--- config.mk ---
export PLATFORM = ihp-sg13g2
export DESIGN_NAME = pipeline_ctrl
export DESIGN_NICKNAME = d
export VERILOG_FILES = /design/src/rtl/pipeline_ctrl.sv
export SDC_FILE = /design/constraint.sdc
export NUM_CORES = 1
export LEC_CHECK = 0
export ABC_AREA = 1
export ABC_CLOCK_PERIOD_IN_PS = 2200
export BUFFER_PORTS_ARGS = -buffer_cell sg13g2_buf_1
export CAP_MARGIN = 20
export CORE_ASPECT_RATIO = 1.2
export CORE_UTILIZATION = 49
export DETAILED_ROUTE_END_ITERATION = 6
export GPL_TIMING_DRIVEN = 0
export PLACE_DENSITY = 0.83
export SYNTH_ARGS = -nofsm -noshare
export SYNTH_HDL_FRONTEND = slang
export SYNTH_SLANG_ARGS = --single-unit
--- constraint.sdc ---
create_clock -name clk -period 2.2 [get_ports clk]
set_clock_uncertainty 0.1 [all_clocks]
set_input_delay 0.11 -clock clk [delete_from_list [all_inputs] [get_ports clk]]
set_output_delay 0.11 -clock clk [all_outputs]
set_load 0.1 [all_outputs]
--- src/rtl/pipeline_ctrl.sv ---
// Pipeline hazard controller: derives per-stage stall/flush controls from
// bus handshakes, load-use hazards and taken branches, tracks in-flight
// ibus/dbus transactions, and counts fetch-stall cycles.
module pipeline_ctrl (
    input  logic        clk,
    input  logic        reset,
    input  logic        i_req,
    input  logic        i_data_ok,
    input  logic        d_req,
    input  logic        d_data_ok,
    input  logic        ex_is_load,
    input  logic [4:0]  ex_rd,
    input  logic [4:0]  id_rs1,
    input  logic [4:0]  id_rs2,
    input  logic        branch_taken,
    output logic        stall_F,
    output logic        stall_D,
    output logic        stall_E,
    output logic        stall_M,
    output logic        reset_D,
    output logic        reset_E,
    output logic        reset_M,
    output logic        reset_W,
    output logic        fetch_discard,
    output logic [31:0] stall_cycles
);

    localparam int unsigned CNT_W = 32;
    localparam logic [CNT_W-1:0] CNT_MAX = {CNT_W{1'b1}};

    typedef enum logic [1:0] {
        I_IDLE = 2'd0,
        I_WAIT = 2'd1,
        I_DROP = 2'd2
    } istate_t;

    typedef enum logic {
        D_IDLE = 1'b0,
        D_WAIT = 1'b1
    } dstate_t;

    istate_t          istate_q, istate_d;
    dstate_t          dstate_q, dstate_d;
    logic [CNT_W-1:0] stall_cycles_q, stall_cycles_d;

    logic dstall;
    logic istall;
    logic lu;
    logic cnt_inc;

    // Hazard terms; a drop in progress keeps fetch frozen until the stale response lands
    always_comb begin
        dstall = d_req & ~d_data_ok;
        istall = (i_req & ~i_data_ok) | (istate_q == I_DROP);
        lu     = ex_is_load & (ex_rd != 5'd0) &
                 ((ex_rd == id_rs1) | (ex_rd == id_rs2));
    end

    // Prioritised stall/flush decode: dstall > branch > load-use > istall
    always_comb begin
        stall_F       = 1'b0;
        stall_D       = 1'b0;
        stall_E       = 1'b0;
        stall_M       = 1'b0;
        reset_D       = 1'b0;
        reset_E       = 1'b0;
        reset_M       = 1'b0;
        reset_W       = 1'b0;
        fetch_discard = 1'b0;
        if (reset) begin
            reset_D = 1'b1;
            reset_E = 1'b1;
            reset_M = 1'b1;
            reset_W = 1'b1;
        end else begin
            fetch_discard = (istate_q == I_DROP) & i_data_ok;
            if (dstall) begin
                stall_F = 1'b1;
                stall_D = 1'b1;
                stall_E = 1'b1;
                stall_M = 1'b1;
                reset_W = 1'b1;
            end else if (branch_taken) begin
                stall_F = istall;
                reset_D = 1'b1;
                reset_E = 1'b1;
            end else if (lu) begin
                stall_F = 1'b1;
                stall_D = 1'b1;
                reset_E = 1'b1;
            end else if (istall) begin
                stall_F = 1'b1;
                reset_D = 1'b1;
            end
        end
    end

    // Ifetch tracker: a branch while waiting turns the pending response into a drop
    always_comb begin
        istate_d = istate_q;
        case (istate_q)
            I_IDLE: begin
                if (i_req & ~i_data_ok) begin
                    istate_d = I_WAIT;
                end
            end
            I_WAIT: begin
                if (i_data_ok) begin
                    istate_d = I_IDLE;
                end else if (branch_taken & ~dstall) begin
                    istate_d = I_DROP;
                end
            end
            I_DROP: begin
                if (i_data_ok) begin
                    istate_d = I_IDLE;
                end
            end
            default: istate_d = I_IDLE;
        endcase
    end

    // Dbus tracker: marks cycles spent waiting on a data access
    always_comb begin
        dstate_d = dstate_q;
        case (dstate_q)
            D_IDLE: begin
                if (dstall) begin
                    dstate_d = D_WAIT;
                end
            end
            D_WAIT: begin
                if (d_data_ok) begin
                    dstate_d = D_IDLE;
                end
            end
            default: dstate_d = D_IDLE;
        endcase
    end

    // Saturating fetch-stall counter; an ongoing dbus wait always counts as a fetch stall
    always_comb begin
        cnt_inc        = stall_F | ((dstate_q == D_WAIT) & dstall & ~reset);
        stall_cycles_d = stall_cycles_q;
        if (cnt_inc && (stall_cycles_q != CNT_MAX)) begin
            stall_cycles_d = stall_cycles_q + CNT_W'(1);
        end
    end

    // State registers with synchronous reset
    always_ff @(posedge clk) begin
        if (reset) begin
            istate_q       <= I_IDLE;
            dstate_q       <= D_IDLE;
            stall_cycles_q <= '0;
        end else begin
            istate_q       <= istate_d;
            dstate_q       <= dstate_d;
            stall_cycles_q <= stall_cycles_d;
        end
    end

    assign stall_cycles = stall_cycles_q;

endmodule

Word-level counts from Yosys, hierarchy flattened
Index checks and enable logic that the tools add are counted.
- register bits after elaboration: 35
- input bits: 23
- output and inout port bits: 41
- logic and storage cells: 60
- $add $sub $neg: 1
- eq/ne operators: 8
- mux-type cells: 28
- bitwise gates (word level): 16
- reductions and logical operators: 4
- operator list (cell ; count):
    $add A32 B1 Y32 const B ; 1
    $ne A32 B32 Y1 const B ; 1
    $mux W1 ; 22
    $eq A5 B5 Y1 ; 2
    $and A1 B1 Y1 ; 8
    $mux W2 ; 4
    $pmux W2 S3 ; 1
    $not A1 Y1 ; 5
    $reduce_bool A5 Y1 ; 1
    $ne A2 B2 Y1 const B ; 2
    $ne A3 B3 Y1 const B ; 1
    $or A1 B1 Y1 ; 3
    $reduce_and A3 Y1 ; 1
    $eq A2 B1 Y1 const B ; 1
    $eq A2 B2 Y1 const B ; 1
    $logic_not A2 Y1 ; 1
    $pmux W1 S2 ; 1
    $logic_and A1 B1 Y1 ; 1

Longest topological paths before layout
Gate-level depths: netlist of the first run.
- depth after elaboration: 10
- mapped depth: 16

Least setup slack after synthesis of the first run
No wires, ideal clock.
- path kind: reg2reg
- start point: register stall_cycles_q[0], in the netlist stall_cycles[0]
- end point: register stall_cycles_q[10], in the netlist stall_cycles[10]
- setup time: 0.125 ns
- arrival: 2.464 ns
- required time: 1.975 ns
- setup slack: -0.488 ns
- stages on the path, launching flop included: 16
- path buffers: 2
- clock period less this slack: 2.688 ns
- cell sequence: dfrbpq_1 > nand2_2 > nor3_2 > nand4_1 > nor3_2 > nand4_1 > nor3_2 > nand4_1 > nor2_2 > nand3_1 > nor2b_2 > nand4_1 > buf_4 > buf_16 > a21oi_2 > nor2b_1
- cells in the longest elaborated chain, start to end: 2
- elaborated cells on any way between the ends: 3
- ends and longest elaborated chain (element ; line ; RTL):
    from (decl) ; 44 ; logic [CNT_W-1:0] stall_cycles_q, stall_cycles_d;
    from (signal assigned) ; 159 ; stall_cycles_q <= stall_cycles_d;
    parallel branches: the longest is 2 deep, another holds $add A32 B1 Y32 ; n/a ;
Parallel ways; which one is timed is not known.
A chain may end at the register's enable or synchronous reset.

Worst setup path after layout of the first run
- start point: register stall_cycles_q[1], in the netlist stall_cycles[1]
- end point: register stall_cycles_q[16], in the netlist stall_cycles[16]
The elaborated chain is that of the path after synthesis.

==> impl_summary.log, run 1 <==
INFO  metric run_status = complete, but fails checks
INFO  metric failed_checks = negative setup slack
INFO  metric via_count_of_the_first_global_routing_pass = 2429
INFO  metric cts_inserted_buffers = 9
INFO  metric clock_network_fraction_of_design_power = 24.4%
INFO  metric floorplan.core_area = 7711 µm²
INFO  metric timing.final.crit_period = 2.289 ns
INFO  metric nWellTaps = 0
INFO  metric post_drt_wl_per_cell = 22.42 µm
INFO  metric postRouteAntennaNets = 0
INFO  metric p_leak = 168.9 nW
INFO  metric min_delay_path_depth = 3
INFO  metric syn-cell-area = 3959 µm²
INFO  metric pwr_dens = 239.2 nW/µm²
INFO  metric final-max-slew-violation-count = 0
INFO  metric ys_types = 29
INFO  metric chip_width = 117.1 µm
INFO  metric die-area = 15620 µm²
INFO  metric timing.hold.worst.start = i_req
INFO  metric setup_repair_after_global_routing_missed_its_margin = yes
INFO  metric vias = 2539
INFO  metric nNetsFinal = 476
INFO  metric dominantRegCellSynth = sg13g2_dfrbpq_1
INFO  metric switching_share = 20.39%
INFO  metric wl_metal3 = 4.092 mm
INFO  metric max-cap-violations = 0
INFO  metric intPower = 1.041 mW
INFO  metric antenna_cells_inserted = 0
INFO  metric totalWireLength = 10.25 mm
INFO  metric cp.required = 2.19 ns
INFO  metric cts.clk_slew.worst_paths = 0.04 ns
INFO  metric tritoncts_clock_tree = done
INFO  metric fin_total_pwr = 1.308 mW
INFO  metric fmaxAchievable = 436.9 MHz
INFO  metric insertion_delay = 0.23 ns
INFO  metric detailedRoute.firstPassIterationCount = 4
INFO  metric synth_seq_cells = 34
INFO  metric cts.root.buffer_cell = sg13g2_buf_4
INFO  metric final_hold_violations = 0
INFO  metric sequential_element_share_of_the_synthesized_area = 42.07%
INFO  metric antenna_violations_before_repair = 0
INFO  metric vias_per_cell = 5.556
INFO  metric drtIter0Drc = 276
INFO  metric worstSetupEndpointType = register
INFO  metric floorplan.io_pins = 64
INFO  metric post_synth_inst_count = 291
INFO  metric critical_path.reg2reg.endpoint = stall_cycles[16]$_SDFFE_PP0P_
INFO  metric global_route_wire_length_before_repair = 15.37 mm
INFO  metric max_buffers_root_to_sink = 2
INFO  metric layout.core_utilization = 70.89%
INFO  metric drt-metal2-wl = 5.143 mm
INFO  metric max_slew.worst_pin.slew = 0.4364 ns
INFO  metric buffer_ports.inserted = 62
INFO  metric power.sequential.fraction = 64.6%
INFO  metric comb_power_share = 11.1%
INFO  metric area_growth = 38.08%
INFO  metric net-switching-power = 0.2666 mW
INFO  metric synth.yosys.warnings = 1
INFO  metric crit_arrival = 2.28 ns
INFO  metric r2r_cells = 17
INFO  metric layout_setup_ws = -0.08894 ns
INFO  metric globalRouteOverflowTotal = 0
INFO  metric timing.critical_path.from = stall_cycles[1]$_SDFFE_PP0P_
INFO  metric fanout_violations = 0
INFO  metric avgSynthCellArea = 13.60 µm²
INFO  metric path_class = reg -> reg
INFO  metric slew_headroom = 82.60%
INFO  metric initial_utilization = 51.34%
INFO  metric detailed_route_drc_error_count = 0
INFO  metric dpl_worst_slack = -0.8329 ns
INFO  metric setup_tns = -0.7323 ns
INFO  metric timing.reg2reg.setup_slack = -0.09 ns
INFO  metric crit_path_start_kind = register
INFO  metric vdd_ir_drop_max = 0.002199 V
INFO  metric numClockSinks = 34
INFO  metric timing.final.setup_violations = 19
INFO  metric gp_routability_congestion = 0.5678
INFO  metric drive_above_1_share = 14.66%
INFO  metric whs_endpoint = istate_q[0]$_SDFFE_PP0P_
INFO  metric final_cell_count_no_fill = 457
INFO  metric die_height = 133.5 µm
INFO  metric fp-row-count = 25
INFO  metric final_worst_path_cycle_share = 104.0%
INFO  metric r2r-start = stall_cycles[1]$_SDFFE_PP0P_
INFO  metric largest_net_degree_at_the_start_of_global_routing = 9
INFO  metric crit_fanout = 8
INFO  metric min_path_type = in -> reg
INFO  metric global_route.usage.total = 9.006%
INFO  metric dp.cells = 395
INFO  metric ctsHtreeMaxLevel = 3
INFO  metric wl_metal4 = 1.006 mm
INFO  metric hpwl = 6.604 mm
-- power groups by stage --
stage               logic (mW)  registers, mW  clock network (mW)
floorplan               0.0824          0.867                   0
detailed placement       0.131          0.855                   0
global route             0.156          0.844               0.355
finish                   0.145          0.844               0.319
global placement         0.124          0.855                   0
CTS                      0.137          0.844               0.321
-- timing repair --
action | 4_1_cts | 5_1_grt
endpoints found under the hold margin | 5 | 0
pin swaps | 15 | 15
cloned | 0 | 0
hold buffers | 1 | 0
setup endpoints to repair | 32 | 33
gates resized for setup | 21 | 18
setup buffers | 43 | 15
-- how the worst max path moves through the flow --
stage                                          to  slack, ns  cells past startpoint
global route         stall_cycles[8]$_SDFFE_PP0P_      -0.27                     17
detailed placement  stall_cycles[11]$_SDFFE_PP0P_      -0.83                     16
finish              stall_cycles[16]$_SDFFE_PP0P_      -0.09                     17
global placement     stall_cycles[5]$_SDFFE_PP0P_      -0.56                     15
floorplan           stall_cycles[10]$_SDFFE_PP0P_      -0.31                     15
CTS                 stall_cycles[10]$_SDFFE_PP0P_      -0.04                     17
-- critical path: stages (launching register included) --
cell and delay, ns:
sg13g2_dfrbpq_2 0.20, sg13g2_nand2_2 0.06, sg13g2_nor3_2 0.11, sg13g2_nand4_1 0.12, sg13g2_buf_4 0.12, sg13g2_nor4_2 0.12, sg13g2_nand4_1 0.18, sg13g2_nor3_2 0.11
sg13g2_nand3_1 0.11, sg13g2_nor3_2 0.10, sg13g2_nand3_1 0.12, sg13g2_nor2_1 0.13, sg13g2_nand2_2 0.10, sg13g2_nand2_2 0.08, sg13g2_buf_2 0.11, sg13g2_buf_4 0.12
sg13g2_nand2_1 0.07, sg13g2_a21oi_1 0.10
-- state kept, by name, indices dropped and copies added, names as in the netlist --
| signal | cells |
|---|---|
| istate_q | 2 |
| stall_cycles | 32 |
-- placed cells by master, fill, tap and decap left out, drive strengths merged, types with 3 or more instances in the layout --
cell type	count
nand2	36
nand3	24
tiehi	34
nor3	18
xnor2	11
nand4	10
buf	139
a21oi	32
xor2	5
inv	46
nor4	3
nor2b	14
o21ai	10
nor2	34
dfrbpq	34
-- synthesized netlist by cell type (2+ instances only) --
| master | number | share of area (%) |
|---|---|---|
| sg13g2_a21oi_1 | 29 | 6.6 |
| sg13g2_a21oi_2 | 3 | 1.1 |
| sg13g2_a22oi_1 | 2 | 0.55 |
| sg13g2_and2_1 | 2 | 0.46 |
| sg13g2_buf_1 | 7 | 1.3 |
| sg13g2_buf_2 | 2 | 0.46 |
| sg13g2_buf_8 | 2 | 1.2 |
| sg13g2_dfrbpq_1 | 34 | 42 |
| sg13g2_inv_1 | 39 | 5.4 |
| sg13g2_nand2_1 | 33 | 6.0 |
| sg13g2_nand2_2 | 3 | 0.82 |
| sg13g2_nand3_1 | 24 | 5.5 |
| sg13g2_nand4_1 | 10 | 2.7 |
| sg13g2_nor2_1 | 33 | 6.0 |
| sg13g2_nor2b_1 | 13 | 3.0 |
| sg13g2_nor3_1 | 15 | 3.4 |
| sg13g2_nor3_2 | 3 | 1.2 |
| sg13g2_nor4_1 | 3 | 0.82 |
| sg13g2_o21ai_1 | 10 | 2.3 |
| sg13g2_xnor2_1 | 11 | 4.0 |
| sg13g2_xor2_1 | 5 | 1.8 |
-- routing by layer --
metal | track usage [%] | vias to the layer above | share of wire (%)
Metal1 | - | 1276 | -
Metal2 | 24.54 | 1117 | 50
Metal4 | 0.9583 | 2 | 9.8
Metal3 | 12.37 | 144 | 40
Metal5 | 0 | - | 0.039
-- cell type report --
type,count,area (µm²)
Inverter,40,221.4
Timing Repair Buffer,118,976.1
Clock inverter,6,32.66
Multi-Input combinational cell,203,2007
Clock buffer,9,130.6
Tie cell,34,246.8
Fill cell,359,2244
Buffer,13,176.0
Sequential cell,34,1677
-- logic make-up (layout without fill, tap and decap cells) --
logic type	Yosys count	after routing	share of synthesized area, %
AND/OR/NAND/NOR	142	142	30.94
buffers and inverters	53	186	9.991
other	1	34	0.1833
XOR/XNOR	16	16	5.866
flip-flops	34	34	42.07
AO/OA/AOI/OAI	45	45	10.95
-- stage by stage --
step	instance area, µm²	hold slack (ns)
finish	5467	0.02977
global route	5467	0.03410
global placement	4659	0.1833
detailed placement	4725	0.1906
CTS	5340	0.01255
floorplan	4209	0.1549
No activity file was read; power rests on OpenSTA's default activity.
==> run 2: changes to the inputs <==
CELL_PAD_IN_SITES_DETAIL_PLACEMENT = 1   (was unset)
CELL_PAD_IN_SITES_GLOBAL_PLACEMENT = 2   (was unset)
CORE_MARGIN = 24   (was unset)
CORE_UTILIZATION = 29   (was 49)
PLACE_DENSITY = 0.81   (was 0.83)
==> impl_summary.log, run 2 (same netlist as run 1, synthesis figures left out) <==
INFO  metric run_status = complete, but fails checks
INFO  metric failed_checks = negative setup slack
INFO  metric global_route.usage.total = 6.299%
INFO  metric finish.instance_area = 5931 µm²
INFO  metric p_leak = 439.2 nW
INFO  metric largest_register_ff_count = 32
INFO  metric crit_fanout = 8
INFO  metric antenna_cells_inserted = 0
INFO  metric pwr_dens = 224.5 nW/µm²
INFO  metric fp-row-count = 33
INFO  metric via_count_of_the_first_global_routing_pass = 2661
INFO  metric timing.reg2reg.setup_slack = -0.27 ns
INFO  metric cts_inserted_buffers = 9
INFO  metric max_slew.worst_pin.slew = 0.4458 ns
INFO  metric wl_metal3 = 5.057 mm
INFO  metric drtIter0Drc = 100
INFO  metric wl_metal4 = 280 µm
INFO  metric final_cell_mix = sg13g2_buf_1 (122), sg13g2_inv_1 (44), sg13g2_tiehi (34)
INFO  metric cp_max_delay_cell = sg13g2_dfrbpq_2
INFO  metric hpwl = 8.120 mm
INFO  metric largest_net_degree_at_the_start_of_global_routing = 9
INFO  metric dp.cells = 395
INFO  metric vias_per_cell = 5.301
INFO  metric dpl_cell_area = 4725 µm²
INFO  metric area_growth = 49.82%
INFO  metric tritoncts_clock_tree = done
INFO  metric cp_common_cell = sg13g2_nand4_1
INFO  metric nWellTaps = 0
INFO  metric insertion_delay = 0.23 ns
INFO  metric vias = 2539
INFO  metric detailed_route_drc_error_count = 0
INFO  metric critical_path.reg2reg.endpoint = stall_cycles[9]$_SDFFE_PP0P_
INFO  metric buffer_ports.inserted = 62
INFO  metric cells_along_the_critical_path = nand2_2, nor3_2, nand4_1, buf_2, buf_4, nor3_2, nand4_1, buf_2, nor3_2, nand4_1, buf_2, nor2_2, nand3_1, nor2b_2, nand4_1, buf_4, buf_16, buf_16, a21oi_2, nor2b_1
INFO  metric final_common_cell = sg13g2_buf_1
INFO  metric final-max-slew-violation-count = 0
INFO  metric critPathBufInv = 7
INFO  metric detailedRoute.firstPassIterationCount = 4
INFO  metric floorplan.core_area = 13290 µm²
INFO  metric cts.clk_slew.worst_paths = 0.04 ns
INFO  metric postRouteAntennaNets = 0
INFO  metric timing.critical_path.slowest_cell_delay = 0.19 ns
INFO  metric cts.root.buffer_cell = sg13g2_buf_4
INFO  metric setup_tns = -6.332 ns
INFO  metric ctsHtreeMaxLevel = 3
INFO  metric route.top_layer_used = Metal4
INFO  metric crit_path_start_kind = register
INFO  metric numClockSinks = 34
INFO  metric final_hold_violations = 0
INFO  metric initial_utilization = 29.78%
INFO  metric drt-metal2-wl = 7.023 mm
INFO  metric timing.final.setup_violations = 32
INFO  metric cp.required = 2.21 ns
INFO  metric min_path_type = in -> reg
INFO  metric global_route_wire_length_before_repair = 18.81 mm
INFO  metric vdd_ir_drop_max = 0.001775 V
INFO  metric crit_arrival = 2.49 ns
INFO  metric r2r-start = stall_cycles[1]$_SDFFE_PP0P_
INFO  metric totalWireLength = 12.36 mm
INFO  metric worst_slack_on_hold_paths = 0.02127 ns
INFO  metric max-cap-violations = 0
INFO  metric path_class = reg -> reg
INFO  metric timing.critical_path.from = stall_cycles[1]$_SDFFE_PP0P_
INFO  metric fanout_violations = 0
INFO  metric die_height = 176.0 µm
INFO  metric drive_above_1_share = 20.46%
INFO  metric final_cell_count_no_fill = 479
INFO  metric worstSetupEndpointType = register
INFO  metric die-area = 27220 µm²
INFO  metric final.fill_count = 997
INFO  metric antenna_violations_before_repair = 0
INFO  metric final_worst_path_cycle_share = 112.4%
INFO  metric post_drt_wl_per_cell = 25.81 µm
INFO  metric dpl_worst_slack = -0.8793 ns
INFO  metric min_delay_path_depth = 3
INFO  metric slew_headroom = 82.22%
INFO  metric gp_routability_congestion = 0.5611
INFO  metric layout_setup_ws = -0.2718 ns
INFO  metric cpLargestDelayFamily = simple AND/OR/NAND/NOR gates
INFO  metric worst-path-stages = 20
INFO  metric floorplan.io_pins = 64
INFO  metric setup_repair_after_global_routing_missed_its_margin = yes
INFO  metric worstSetupEndpoint = stall_cycles[9]$_SDFFE_PP0P_
INFO  metric max_buffers_root_to_sink = 2
INFO  metric globalRouteOverflowTotal = 0
INFO  metric timing.final.crit_period = 2.472 ns
INFO  metric r2r_cells = 20
INFO  metric chip_width = 154.7 µm
INFO  metric fmaxAchievable = 404.6 MHz
INFO  metric nNetsFinal = 497
==> run 2: changes by cell type in the layout (fill, tap and decap cells not counted), sizes merged <==
| cell | before | now |
|---|---|---|
| buf | 139 | 161 |
==> run 2: power by group <==
group / switching [mW] / total [mW] / internal, mW
Combinational: 0.111 / 0.165 / 0.0539
Sequential: 0.00235 / 0.844 / 0.842
Clock: 0.159 / 0.322 / 0.163
==> run 2: layer usage <==
layer	up-vias	global-route usage [%]
Metal3	42	8.878
Metal4	0	0.1334
Metal1	1322	-
Metal2	1175	17.14
Metal5	-	0
==> run 2: worst min path at each step <==
| stage | from | to | slack [ns] |
|---|---|---|---|
| after floorplan | i_data_ok | istate_q[1]$_SDFFE_PP0P_ | 0.15 |
| after global placement | stall_cycles[3]$_SDFFE_PP0P_ | stall_cycles[3]$_SDFFE_PP0P_ | 0.19 |
| after detailed placement | stall_cycles[3]$_SDFFE_PP0P_ | stall_cycles[3]$_SDFFE_PP0P_ | 0.19 |
| after CTS | i_req | istate_q[0]$_SDFFE_PP0P_ | 0.01 |
| after global routing | i_data_ok | istate_q[1]$_SDFFE_PP0P_ | 0.03 |
| final | i_req | istate_q[0]$_SDFFE_PP0P_ | 0.02 |
==> run 2: worst reg2reg max path: cells and delay by family, from the launching register on <==
kind | cells | stage delay, ns
buf+inv | 7 | 0.70
simple gates | 12 | 1.29
flops | 1 | 0.19
compound gates | 1 | 0.07
==> run 2: per-stage QoR <==
step / power, mW / util (%)
after floorplan: 0.9496 / -
after global placement: 0.9855 / 35.05
after detailed placement: 0.9910 / 35.54
after CTS: 1.336 / 43.28
after global routing: 1.384 / 44.62
final: 1.331 / 44.62
==> run 2: repair_timing <==
| item | in CTS | in global routing |
|---|---|---|
| hold endpoints to repair | 5 | 0 |
| setup buffers | 78 | 12 |
| gates resized for setup | 46 | 39 |
| endpoints found under the setup margin | 33 | 33 |
| pin swaps | 28 | 23 |
| hold buffers | 1 | 0 |
==> run 2: area by class of cell <==
type | instances | area, µm² | area share [%]
flip-flops and latches | 34 | 1677 | 28.27
tie cells | 34 | 246.8 | 4.160
plain buffers | 13 | 221.4 | 3.732
inverters | 40 | 225.0 | 3.793
multi-input cells | 203 | 2090 | 35.24
repair buffers | 139 | 1301 | 21.93
clock inverters | 6 | 32.66 | 0.5506
clock buffers | 10 | 137.9 | 2.325
==> run 3: changes to the inputs <==
PLACE_DENSITY = unset   (was 0.81)
PLACE_DENSITY_LB_ADDON = 0.2   (was unset)
==> impl_summary.log, run 3 (same netlist as run 1, synthesis figures left out) <==
INFO  metric run_status = complete, but fails checks
INFO  metric failed_checks = negative setup slack
INFO  metric worst_slack_on_hold_paths = 0.03243 ns
INFO  metric worstSetupEndpointType = register
INFO  metric worstSetupEndpoint = stall_cycles[9]$_SDFFE_PP0P_
INFO  metric timing.final.crit_period = 2.404 ns
INFO  metric min_path_type = in -> reg
INFO  metric ctsHtreeMaxLevel = 3
INFO  metric chip_width = 154.7 µm
INFO  metric drtIter0Drc = 115
INFO  metric critical_path.reg2reg.endpoint = stall_cycles[9]$_SDFFE_PP0P_
INFO  metric layout_setup_ws = -0.2044 ns
INFO  metric numClockSinks = 34
INFO  metric die-area = 27220 µm²
INFO  metric vias = 2584
INFO  metric cts.clk_slew.worst_paths = 0.04 ns
INFO  metric buffer_ports.inserted = 62
INFO  metric vias_per_cell = 5.210
INFO  metric timing.critical_path.from = stall_cycles[1]$_SDFFE_PP0P_
INFO  metric setup_repair_after_global_routing_missed_its_margin = yes
INFO  metric crit_arrival = 2.41 ns
INFO  metric largest_net_degree_at_the_start_of_global_routing = 9
INFO  metric fp-row-count = 33
INFO  metric area_growth = 57.70%
INFO  metric die_height = 176.0 µm
INFO  metric r2r_cells = 19
INFO  metric fanout_violations = 0
INFO  metric critPathBufInv = 6
INFO  metric max_buffers_root_to_sink = 2
INFO  metric slew_headroom = 82.17%
INFO  metric final_common_cell = sg13g2_buf_1
INFO  metric final_cell_mix = sg13g2_buf_1 (139), sg13g2_inv_1 (42), sg13g2_tiehi (34)
INFO  metric switching_share = 21.31%
INFO  metric cts_inserted_buffers = 9
INFO  metric via_count_of_the_first_global_routing_pass = 2703
INFO  metric antenna_violations_before_repair = 0
INFO  metric clock_network_fraction_of_design_power = 25.0%
INFO  metric insertion_delay = 0.23 ns
INFO  metric net-switching-power = 0.2880 mW
INFO  metric worst-path-stages = 19
INFO  metric layout.core_utilization = 46.97%
INFO  metric fmaxAchievable = 415.9 MHz
INFO  metric floorplan.io_pins = 64
INFO  metric final_worst_path_cycle_share = 109.3%
INFO  metric timing.final.setup_violations = 31
INFO  metric initial_utilization = 29.78%
INFO  metric r2r-start = stall_cycles[1]$_SDFFE_PP0P_
INFO  metric cp_common_cell = sg13g2_nand4_1
INFO  metric detailedRoute.firstPassIterationCount = 4
INFO  metric postRouteAntennaNets = 0
INFO  metric post_drt_wl_per_cell = 24.25 µm
INFO  metric path_class = reg -> reg
INFO  metric vdd_ir_drop_max = 0.003018 V
INFO  metric dpl_worst_slack = -0.9158 ns
INFO  metric nWellTaps = 0
INFO  metric hpwl = 8.111 mm
INFO  metric cells_along_the_critical_path = nand2_2, nor3_2, buf_8, nand4_1, buf_4, nor3_2, nand4_1, buf_1, nor3_2, nand4_1, nor2_2, nand3_1, nor2b_2, nand4_1, buf_4, buf_16, buf_16, a21oi_2, nor2b_1
INFO  metric power.sequential.fraction = 62.4%
INFO  metric intPower = 1.063 mW
INFO  metric timing.critical_path.slowest_cell_delay = 0.20 ns
INFO  metric drive_above_1_share = 21.77%
INFO  metric comb_power_share = 12.6%
INFO  metric crit_fanout = 8
INFO  metric final_hold_violations = 0
INFO  metric p_leak = 418.7 nW
INFO  metric timing.reg2reg.setup_slack = -0.20 ns
INFO  metric global_route.usage.total = 6.197%
INFO  metric antenna_cells_inserted = 0
INFO  metric global_route_wire_length_before_repair = 18.63 mm
INFO  metric crit_path_start_kind = register
INFO  metric final-max-slew-violation-count = 0
INFO  metric largest_register_ff_count = 32
INFO  metric cp_max_delay_cell = sg13g2_dfrbpq_2
INFO  metric tritoncts_clock_tree = done
INFO  metric max-cap-violations = 0
INFO  metric pwr_dens = 216.5 nW/µm²
INFO  metric detailed_route_drc_error_count = 0
INFO  metric floorplan.core_area = 13290 µm²
INFO  metric nNetsFinal = 514
INFO  metric cp.required = 2.21 ns
INFO  metric max_slew.worst_pin.slew = 0.4471 ns
INFO  metric cpLargestDelayFamily = simple AND/OR/NAND/NOR gates
INFO  metric cts.root.buffer_cell = sg13g2_buf_4
INFO  metric totalWireLength = 12.03 mm
INFO  metric gp_routability_congestion = 0.5320
INFO  metric globalRouteOverflowTotal = 0
[run 3: cell count changes in the layout (fill, tap and decap cells not counted), sizes merged]
cell	previous run	this run
buf	161	178
[run 3: worst min-delay path by stage]
stage	from	slack, ns	to	depth (start not counted)
3_3_place_gp	stall_cycles[3]$_SDFFE_PP0P_	0.19	stall_cycles[3]$_SDFFE_PP0P_	2
6_report	i_req	0.03	istate_q[0]$_SDFFE_PP0P_	3
5_1_grt	i_req	0.03	istate_q[0]$_SDFFE_PP0P_	3
3_5_place_dp	stall_cycles[3]$_SDFFE_PP0P_	0.19	stall_cycles[3]$_SDFFE_PP0P_	2
2_1_floorplan	i_data_ok	0.15	istate_q[1]$_SDFFE_PP0P_	3
4_1_cts	i_req	0.02	istate_q[0]$_SDFFE_PP0P_	3
[run 3: area by class of cell]
type	instances	area, µm²
Buffer	13	243.1
Clock buffer	10	137.9
Clock inverter	6	32.66
Fill cell	1003	7049
Inverter	40	225.0
Multi-Input combinational cell	203	2139
Sequential cell	34	1677
Tie cell	34	246.8
Timing Repair Buffer	156	1542
[run 3: power by group through the flow]
stage / registers [mW] / logic [mW] / clock network [mW]
6_report: 0.844 / 0.170 / 0.338
3_3_place_gp: 0.856 / 0.131 / 0
3_5_place_dp: 0.855 / 0.135 / 0
2_1_floorplan: 0.867 / 0.0824 / 0
5_1_grt: 0.843 / 0.184 / 0.380
4_1_cts: 0.844 / 0.164 / 0.347
[run 3: per-stage QoR]
| step | total power, mW | instance area (µm²) | TNS [ns] | cells |
|---|---|---|---|---|
| floorplan | 0.9496 | 4209 | -7.151 | 324 |
| detailed placement | 0.9903 | 4725 | -24.32 | 395 |
| finish | 1.352 | 6243 | -3.529 | 496 |
| global route | 1.406 | 6243 | -10.65 | 496 |
| global placement | 0.9862 | 4659 | -21.72 | 386 |
| CTS | 1.354 | 5984 | -3.766 | 494 |
[run 3: what timing repair did]
item,in CTS,in global routing
endpoints found under the setup margin,33,33
endpoints found under the hold margin,5,0
gates cloned,0,0
gates resized for setup,59,44
hold buffers,1,0
pin swaps,15,27
setup buffers,89,14
[run 3: layer usage]
| metal | vias up | GRT usage [%] | wire, µm |
|---|---|---|---|
| Metal5 | - | 0 | 0 |
| Metal4 | 0 | 0.3334 | 594 |
| Metal3 | 80 | 8.969 | 4925 |
| Metal2 | 1148 | 16.35 | 6506 |
| Metal1 | 1356 | - | - |
[run 3: worst min-delay path, cell delays in order]
cell,delay (ns)
sg13g2_buf_1,0.06
sg13g2_a21oi_1,0.10
sg13g2_nor3_1,0.05
